$ cat src/rtl/divider_controller.sv
`timescale 1ns/1ps
// Control FSM for the nBit restoring divider datapath: sequences clear, load and
// nBit shift/test iterations and drives the datapath's 15-bit ctrlWord.
module divider_controller #(
  parameter int nBit = 8
) (
  input  logic                          clk,
  input  logic                          rst_n,
  input  logic                          start,
  input  logic                          b_zero,
  input  logic                          msbSub,
  input  logic                          msbCtr,
  output logic [14:0]                   ctrlWord,
  output logic                          busy,
  output logic                          done,
  output logic                          div_by_zero,
  output logic [2:0]                    dbg_state,
  output logic [$clog2(nBit+1)-1:0]     dbg_iter
);

  localparam int IterW = $clog2(nBit + 1);

  localparam int A_CLR    = 0;
  localparam int A_SL     = 1;
  localparam int A_LOAD   = 2;
  localparam int B_CLR    = 3;
  localparam int B_LOAD   = 4;
  localparam int R_CLR    = 5;
  localparam int R_SL     = 6;
  localparam int R_LOAD   = 7;
  localparam int Q_CLR    = 8;
  localparam int Q_SL     = 9;
  localparam int Q_SHIFTIN = 11;
  localparam int C_CLR    = 12;
  localparam int C_SL     = 13;

  typedef enum logic [2:0] {
    S_IDLE  = 3'd0,
    S_CLEAR = 3'd1,
    S_LOAD  = 3'd2,
    S_SHIFT = 3'd3,
    S_TEST  = 3'd4,
    S_DONE  = 3'd5
  } state_t;

  state_t             state_q, state_d;
  logic               dz_q, dz_d;
  logic [IterW-1:0]   iter_q, iter_d;

  always_ff @(posedge clk or negedge rst_n) begin
    if (!rst_n) begin
      state_q <= S_IDLE;
      dz_q    <= 1'b0;
      iter_q  <= '0;
    end else begin
      state_q <= state_d;
      dz_q    <= dz_d;
      iter_q  <= iter_d;
    end
  end

  // Handshake: start is accepted only in IDLE (no queuing); busy covers CLEAR
  // through the last TEST; done is a one-cycle pulse in which Q/R are valid.
  always_comb begin
    state_d     = state_q;
    dz_d        = dz_q;
    iter_d      = iter_q;
    ctrlWord    = '0;
    busy        = 1'b0;
    done        = 1'b0;
    div_by_zero = 1'b0;

    unique case (state_q)
      S_IDLE: begin
        if (start) begin
          dz_d    = b_zero;
          state_d = S_CLEAR;
        end
      end

      S_CLEAR: begin
        ctrlWord[A_CLR] = 1'b1;
        ctrlWord[B_CLR] = 1'b1;
        ctrlWord[R_CLR] = 1'b1;
        ctrlWord[Q_CLR] = 1'b1;
        ctrlWord[C_CLR] = 1'b1;
        busy            = 1'b1;
        iter_d          = '0;
        // A zero divisor skips the datapath entirely; the clear leaves Q=R=0.
        state_d         = dz_q ? S_DONE : S_LOAD;
      end

      S_LOAD: begin
        ctrlWord[A_LOAD] = 1'b1;
        ctrlWord[B_LOAD] = 1'b1;
        busy             = 1'b1;
        state_d          = S_SHIFT;
      end

      S_SHIFT: begin
        ctrlWord[A_SL] = 1'b1;
        ctrlWord[R_SL] = 1'b1;
        ctrlWord[C_SL] = 1'b1;
        busy           = 1'b1;
        iter_d         = iter_q + {{(IterW-1){1'b0}}, 1'b1};
        state_d        = S_TEST;
      end

      S_TEST: begin
        // R >= B: commit the subtraction and shift a 1 into Q.
        ctrlWord[Q_SL]      = 1'b1;
        ctrlWord[Q_SHIFTIN] = ~msbSub;
        ctrlWord[R_LOAD]    = ~msbSub;
        busy                = 1'b1;
        state_d             = msbCtr ? S_DONE : S_SHIFT;
      end

      S_DONE: begin
        done        = 1'b1;
        div_by_zero = dz_q;
        state_d     = S_IDLE;
      end

      default: begin
        state_d = S_IDLE;
      end
    endcase
  end

  assign dbg_state = state_q;
  assign dbg_iter  = iter_q;

endmodule

$ cat config.mk
export PLATFORM = asap7
export DESIGN_NAME = divider_controller
export DESIGN_NICKNAME = d
export VERILOG_FILES = /design/src/rtl/divider_controller.sv
export SDC_FILE = /design/constraint.sdc
export NUM_CORES = 1
export LEC_CHECK = 0
export BUFFER_PORTS_ARGS = -buffer_cell BUFx3_ASAP7_75t_R
export CORE_MARGIN = 1
export CORE_UTILIZATION = 42
export CORNER = BC
export CTS_CLUSTER_SIZE = 8
export DETAILED_ROUTE_END_ITERATION = 16
export GPL_TIMING_DRIVEN = 0
export PLACE_DENSITY = 0.87
export SYNTH_ARGS = -nofsm -noshare
export SYNTH_HDL_FRONTEND = slang
export SYNTH_SLANG_ARGS = --single-unit
export TNS_END_PERCENT = 30
$ cat constraint.sdc
# times in ps, capacitances in fF
create_clock -name clk -period 140 [get_ports clk]
set_clock_uncertainty 10 [all_clocks]
set_input_delay 28 -clock clk [delete_from_list [all_inputs] [get_ports clk]]
set_output_delay 28 -clock clk [all_outputs]
set_load 5 [all_outputs]
After elaboration in Yosys (flattened, before gate mapping)
Cells that the tools add are included.
{"block": "op_classes", "addsub": 1, "n_eq_ne": 6, "n_mux": 13, "bitwise_logic": 1, "reduce_logical": 4}
{"op": "$pmux W3 S5", "count": 1}
{"op": "$mux W3", "count": 3}
{"op": "$mux W1", "count": 8}
{"op": "$pmux W4 S2", "count": 1}
{"op": "$eq A3 B2 Y1 const B", "count": 2}
{"op": "$eq A3 B3 Y1 const B", "count": 2}
{"op": "$add A4 B1 Y4 const B", "count": 1}
{"op": "$reduce_or A4 Y1", "count": 1}
{"op": "$eq A3 B1 Y1 const B", "count": 1}
{"op": "$logic_not A3 Y1", "count": 1}
{"op": "$ne A2 B2 Y1 const B", "count": 1}
{"op": "$reduce_and A2 Y1", "count": 1}
{"op": "$reduce_bool A2 Y1", "count": 1}
{"op": "$not A1 Y1", "count": 1}
{"block": "word_totals", "regBits": 8, "word_cells": 28}

Longest topological paths before layout
Gate-level depths: netlist of the first run.
{"block": "depth", "word_depth": 3, "ltp_mapped": 5}

Worst setup path after synthesis of the first run
Ideal clock, no wire load.
{"block": "synth_timing", "path_type": "register to output", "from": "register state_q[0] (netlist: dbg_state[0])", "to": "output ctrlWord[13]", "arrival_time_ps": 139.3, "t_required_ps": 102.0, "setup_slack_ps": -37.3, "stages_incl_launch_ff": 5, "path_buffers": 2, "cell_sequence": "DFFASRHQNx1 > BUFx3 > OR3x1 > INVx1 > BUFx2"}
{"block": "synth_via", "elab_chain_cells": 2}
{"item": "from (decl)", "line_no": "46", "source": "state_t state_q, state_d;"}
{"item": "from (signal assigned)", "line_no": "56", "source": "state_q <= state_d;"}
{"item": "$eq A3 B2 Y1"}
{"item": "$mux W1"}
{"item": "to (decl)", "line_no": "13", "source": "output logic [14:0] ctrlWord,"}
No other way between the ends.

Worst setup path in the final report of the first run
{"block": "layout_timing", "from": "register state_q[0] (netlist: dbg_state[0])", "to": "output ctrlWord[13]"}
{"block": "layout_via", "elab_chain_cells": 2}
{"item": "$eq A3 B2 Y1", "line_no": "73", "source": "unique case (state_q)"}
{"item": "$mux W1", "line_no": "73"}
No other way between the ends.

==> results of run 1 <==
==> metrics by stage <==
step | util [%] | hold WS, ps | setup WS, ps | power, mW
finish | 82.8 | 1.10 | -55.2 | 1.22
detailed placement | 65.3 | 20.5 | -30.8 | 0.892
CTS | 77.2 | 1.20 | -56.2 | 1.13
global route | 82.8 | 0.491 | -59.8 | 1.26
floorplan | - | 1.10 | -25.3 | 0.707
global placement | 65.3 | 19.7 | -29.5 | 0.885
==> kinds of logic after synthesis <==
kind of cell    Yosys count
other cells               2
flops                     8
simple gates             19
buf+inv                  24
xor+xnor                  2
compound gates           12
==> cell type report <==
class | count | area [µm²]
Buffer | 13 | 1.57
Clock buffer | 3 | 0.219
Fill cell | 80 | 3.30
Inverter | 11 | 0.685
Multi-Input combinational cell | 33 | 3.85
Sequential cell | 8 | 3.03
Tap cell | 32 | 0.933
Tie cell | 10 | 0.437
Timing Repair Buffer | 45 | 5.10
==> state kept, by name (all words and copies together) (netlist names) <==
signal and count:
dbg_iter 4, dbg_state 3, dz_q 1
==> cells in the mapped netlist (2+ instances only) <==
cell type / number
AO21x1: 3
INVx1: 8
BUFx6f: 2
NAND2x1: 3
DFFASRHQNx1: 8
BUFx2: 10
OR3x1: 4
AND3x1: 3
AOI21x1: 2
NOR2x1: 2
OAI21x1: 3
OR4x1: 2
OA211x2: 2
==> placed cells by master (no fill, tap or decap), types with 3 or more instances in the layout <==
| cell | instances |
|---|---|
| AO21x1 | 3 |
| BUFx2 | 7 |
| BUFx3 | 25 |
| BUFx6f | 28 |
| DFFASRHQNx1 | 8 |
| INVx1 | 7 |
| OAI21x1 | 3 |
| OR3x1 | 4 |
| TIEHIx1 | 8 |
==> final timing paths <==
check,endpoint,start,cells after the start,slack [ps]
worst min register to register,dbg_iter[3],dbg_iter[3],1,29
worst max-delay path,ctrlWord[13],dbg_state[0],5,-55
worst min-delay path,dbg_state[2],msbCtr,2,1
worst max register to register,dbg_iter[2],dbg_state[0],7,-45
max in group asynchronous,dbg_iter[3],rst_n,3,99
min in group asynchronous,dbg_iter[2],rst_n,3,8
==> per-layer routing <==
metal / global-route usage (%) / part of all wire (%) / routed length [µm]
M6: 0 / 0 / 0
M4: 3.50 / 11 / 24
M3: 14.3 / 52 / 112
M7: 0 / 0 / 0
M2: 12.0 / 32 / 69
M5: 3.48 / 5.1 / 11
==> power groups by stage <==
stage / combinational (mW) / clock [mW] / sequential (mW)
after CTS: 0.895 / 0.0594 / 0.171
after floorplan: 0.541 / 0 / 0.166
after global routing: 1.02 / 0.0632 / 0.174
final: 0.994 / 0.0588 / 0.171
after global placement: 0.716 / 0 / 0.169
after detailed placement: 0.723 / 0 / 0.169
==> what timing repair did <==
action                                  in CTS  in global routing
hold buffers                                 2                  0
setup buffers                               11                  4
resized for setup                           28                 22
pin swaps                                    3                 10
endpoints found under the hold margin        8                  0
endpoints found under the setup margin      28                 31
==> results.yml, run 1 <==
power_and_ir_drop:
  power_frac_clock_pct: 4.8
  combinationalPowerShare_pct: 81.2
  switching_share_pct: 42.9
  seqPwrFrac_pct: 14.0
  ir_drop_mv: 20.1
  power.switching_mw: 0.525
  power_density_nw_per_um2: 77300
  power_leakage_nw: 10.8
  p_int_mw: 0.699
grt:
  first_global_vias: 764
  grt-ovfl-total: 0
  track_usage_pct: 6.79
  grt_pass1_wl_um: 347
  grt_max_degree: 9
yosys:
  syn_area_per_cell_um2: 0.125
  synth-simple-area-share_pct: 22.0
  synth-seq-area-share_pct: 36.2
  synthAdderAreaFrac_pct: 0
  synth_comb_area_leader: "simple AND/OR/NAND/NOR gates"
  synth_cells: 67
  synth_top_area_share_pct: 36.2
  synth.largest_area_cell: "DFFASRHQNx1"
  synth_xor_area_share_pct: 4.01
  async_reset_ff_share_pct: 100
  netlist-cell-type-count: 28
  syn_area_um2: 8.37
  synth_compound_area_share_pct: 15.9
  synthTopCellsByArea: "DFFASRHQNx1, BUFx2, INVx1"
  yosys_warnings: 1
  ys_seq_elements: 8
  ys.flop_type: "DFFASRHQNx1"
floorplan:
  core_area_um2: 19.1
  io_pins: 31
  dieHeight_um: 6.46
  fp.dieW_um: 6.46
  die_area_um2: 41.8
  start_util_pct: 43.8
  rows: 16
cells_and_area:
  fin_area_um2: 15.8
  diodes: 0
  area_growth_pct: 89.2
  layout-drive-gt1-share_pct: 61.0
  instances_no_fill: 155
  layout.nets: 131
sta:
  setup_viol_count_final: 31
  tightest_slew_ps: 43.9
  fmaxAchievable_mhz: 5120
  finalMaxSlewViolations: 0
  period_minus_slack_ps: 195
  rsz0062_at_grt: "yes"
  hold_viol_final: 0
  fin_setup_tns_ps: -1041
  max-slew-margin-rel_pct: 86.3
  finalCritPeriodShare_pct: 139
  worst_slack_ps: -55.2
critical_path:
  cpLargestDelayFamily: "buffers and inverters"
  cp_slowest_cell: "DFFASRHQNx1"
  cp_max_fo: 4
  critical_path_class: "register to primary output"
  crit_top_cell: "BUFx6f"
  cp.arrival_ps: 157
  setup.worst_path.end_class: "primary output"
  path_cells: "BUFx6f -> OR3x1 -> INVx2 -> BUFx3 -> BUFx6f"
  slowest_delay_ps: 47
  cp.required_ps: 102
  start_kind: "register"
  cp_num_buf_inv: 4
job:
  cap_violations: 0
placement:
  dp_cells: 135
  portBuffers: 28
  placed_area_um2: 12.5
  gp_congestion: 0.509
  dp.final_hpwl_um: 145
clock_tree:
  clk_path_buf_depth: 2
  htreeDepth: 1
  clock_sinks: 8
  clock_latency_ps: 28
  clkTransAtPathRegs_ps: 12
  root_buffer: "BUFx2"
  numCtsBuffers: 3
  cts_tree: "built"
run_status:
  status: "finished, violations left"
  violations: "negative setup slack"
route:
  wl_per_cell_um: 1.40
  firstDrtPassIters: 3
  post-route-drc-count: 0
  drt-initial-drc-count: 6
  vias_per_cell: 4.84
  via_count: 750
  wirelength_um: 217
  ant_nets: 0
hold_path:
  hold_class: "input port to register"
Power figures use the tool's default switching activity.
==> inputs of run 2 (changes only) <==
--- a/config.mk
+++ b/config.mk
@@ -6,7 +6,7 @@
 export NUM_CORES = 1
 export LEC_CHECK = 0
 export BUFFER_PORTS_ARGS = -buffer_cell BUFx3_ASAP7_75t_R
-export CORE_MARGIN = 1
+export CORE_MARGIN = 2.5
 export CORE_UTILIZATION = 42
 export CORNER = BC
 export CTS_CLUSTER_SIZE = 8
@@ -16,4 +16,4 @@
 export SYNTH_ARGS = -nofsm -noshare
 export SYNTH_HDL_FRONTEND = slang
 export SYNTH_SLANG_ARGS = --single-unit
-export TNS_END_PERCENT = 30
+export TNS_END_PERCENT = 100
==> results.yml, run 2 (synthesized netlist as in run 1, its figures left out) <==
cells_and_area:
  fillers: 29
  layout.nets: 142
  diodes: 0
  area_growth_pct: 104
  layout-drive-gt1-share_pct: 65.7
  instances_no_fill: 164
  final_util_pct: 96.5
  most-common-layout-cells: "BUFx6f, BUFx3, DFFASRHQNx1, TIEHIx1, BUFx2"
  largest_reg_flops: 4
  mostFrequentLayoutCell: "BUFx6f"
  fin_area_um2: 17.1
hold_path:
  hold_start: "msbCtr"
  hold_class: "input port to register"
route:
  dr_wl_m4_um: 66
  wl_per_cell_um: 2.29
  via_count: 927
  firstDrtPassIters: 2
  wl_m2_um: 114
  post-route-drc-count: 0
  wirelength_um: 375
  ant_nets: 0
  drt-initial-drc-count: 27
  vias_per_cell: 5.65
  wl_m3_um: 171
power_and_ir_drop:
  power.switching_mw: 0.590
  p_int_mw: 0.788
  seqPwrFrac_pct: 11.9
  power_leakage_nw: 12.3
  switching_share_pct: 42.8
  ir_drop_mv: 31.0
  power_frac_clock_pct: 4.5
  combinationalPowerShare_pct: 83.6
  power_density_nw_per_um2: 80500
grt:
  grt_pass1_wl_um: 488
  track_usage_pct: 4.42
  grt_max_degree: 9
  first_global_vias: 843
  grt-ovfl-total: 0
clock_tree:
  clkTransAtPathRegs_ps: 13
  clk_path_buf_depth: 2
  cts_tree: "built"
  clock_latency_ps: 29
  clock_sinks: 8
  numCtsBuffers: 3
  htreeDepth: 1
  root_buffer: "BUFx2"
sta:
  hold_viol_final: 0
  tightest_slew_ps: 45.7
  period_minus_slack_ps: 197
  fin_setup_tns_ps: -1106
  finalCritPeriodShare_pct: 140
  finalMaxSlewViolations: 0
  rsz0062_at_grt: "yes"
  fmaxAchievable_mhz: 5090
  worst_slack_ps: -56.6
  setup_viol_count_final: 31
  max-slew-margin-rel_pct: 85.7
job:
  cap_violations: 0
critical_path:
  cp.arrival_ps: 159
  critical_path_class: "register to primary output"
  setup.worst_path.end_class: "primary output"
  cp.required_ps: 102
  r2r_start: "dbg_state[0]"
  crit_path_start: "dbg_state[2]"
  start_kind: "register"
  cp_max_fo: 6
placement:
  dp_cells: 133
  dp.final_hpwl_um: 192
  portBuffers: 28
  placed_area_um2: 12.6
  gp_congestion: 0.464
floorplan:
  dieHeight_um: 9.46
  die_area_um2: 89.5
  io_pins: 31
  rows: 15
  core_area_um2: 17.7
  fp.dieW_um: 9.46
  start_util_pct: 47.2
run_status:
  violations: "negative setup slack"
  status: "finished, violations left"
-- run 2: cell types whose count changed in the layout (fill, tap and decap cells not counted) --
cell,delta
BUFx3,+6
BUFx6f,+4
BUFx4f,+1
INVx1,-1
INVx2,+1
INVx3,-1
INVx5,+1
NAND2x1,-1
NAND2x2,+1
-- run 2: path summary, 6_finish.rpt --
kind                       cells past startpoint            to  slack [ps]
min in group asynchronous                      3          dz_q           7
setup / recovery                               5   ctrlWord[8]         -57
hold reg to reg                                2   dbg_iter[3]          43
hold / removal                                 2  dbg_state[2]         0.2
setup reg to reg                               6   dbg_iter[2]         -38
max in group asynchronous                      3   dbg_iter[1]         100
-- run 2: metrics by stage --
stage          setup WS [ps]  hold slack [ps]  total power, mW
3_5_place_dp           -30.9             20.6            0.921
3_3_place_gp           -29.6             20.3            0.916
2_1_floorplan          -25.3             1.10            0.727
5_1_grt                -59.5         0.000427             1.41
4_1_cts                -53.5             1.53             1.25
6_report               -56.6            0.173             1.38
-- run 2: per-layer routing --
metal | track usage (%) | vias up | share of wire (%)
M1 | - | 329 | -
M2 | 7.34 | 490 | 30
M3 | 8.82 | 91 | 46
M4 | 3.29 | 17 | 18
M5 | 2.26 | 0 | 5.9
M6 | 0 | 0 | 0
M7 | 0 | - | 0
-- run 2: area by class of cell --
cell class	count	area, µm²	share of cell area (%)
inverters	11	0.729	4.26
multi-input cells	33	3.91	22.8
well taps	30	0.875	5.12
clock buffers	3	0.219	1.28
repair buffers	56	6.30	36.8
tie cells	10	0.437	2.56
flip-flops and latches	8	3.03	17.7
plain buffers	13	1.60	9.38
-- run 2: repair_timing --
action,CTS,global route
endpoints found under the setup margin,26,31
setup buffers,17,9
resized for setup,45,7
hold buffers,2,0
hold endpoints to repair,8,0
pin swaps,9,9
-- run 2: critical path, cell delays in order (launching register included) --
cell and delay, ps:
DFFASRHQNx1 43, BUFx6f 19, BUFx6f 13, AND3x4 23, BUFx6f 14, BUFx6f 12
-- run 2: power by group through the flow --
stage / Sequential (mW) / Clock [mW] / Combinational [mW]
2_1_floorplan: 0.166 / 0 / 0.561
3_3_place_gp: 0.169 / 0 / 0.747
3_5_place_dp: 0.170 / 0 / 0.751
4_1_cts: 0.165 / 0.0583 / 1.03
5_1_grt: 0.165 / 0.0640 / 1.18
6_report: 0.164 / 0.0619 / 1.15
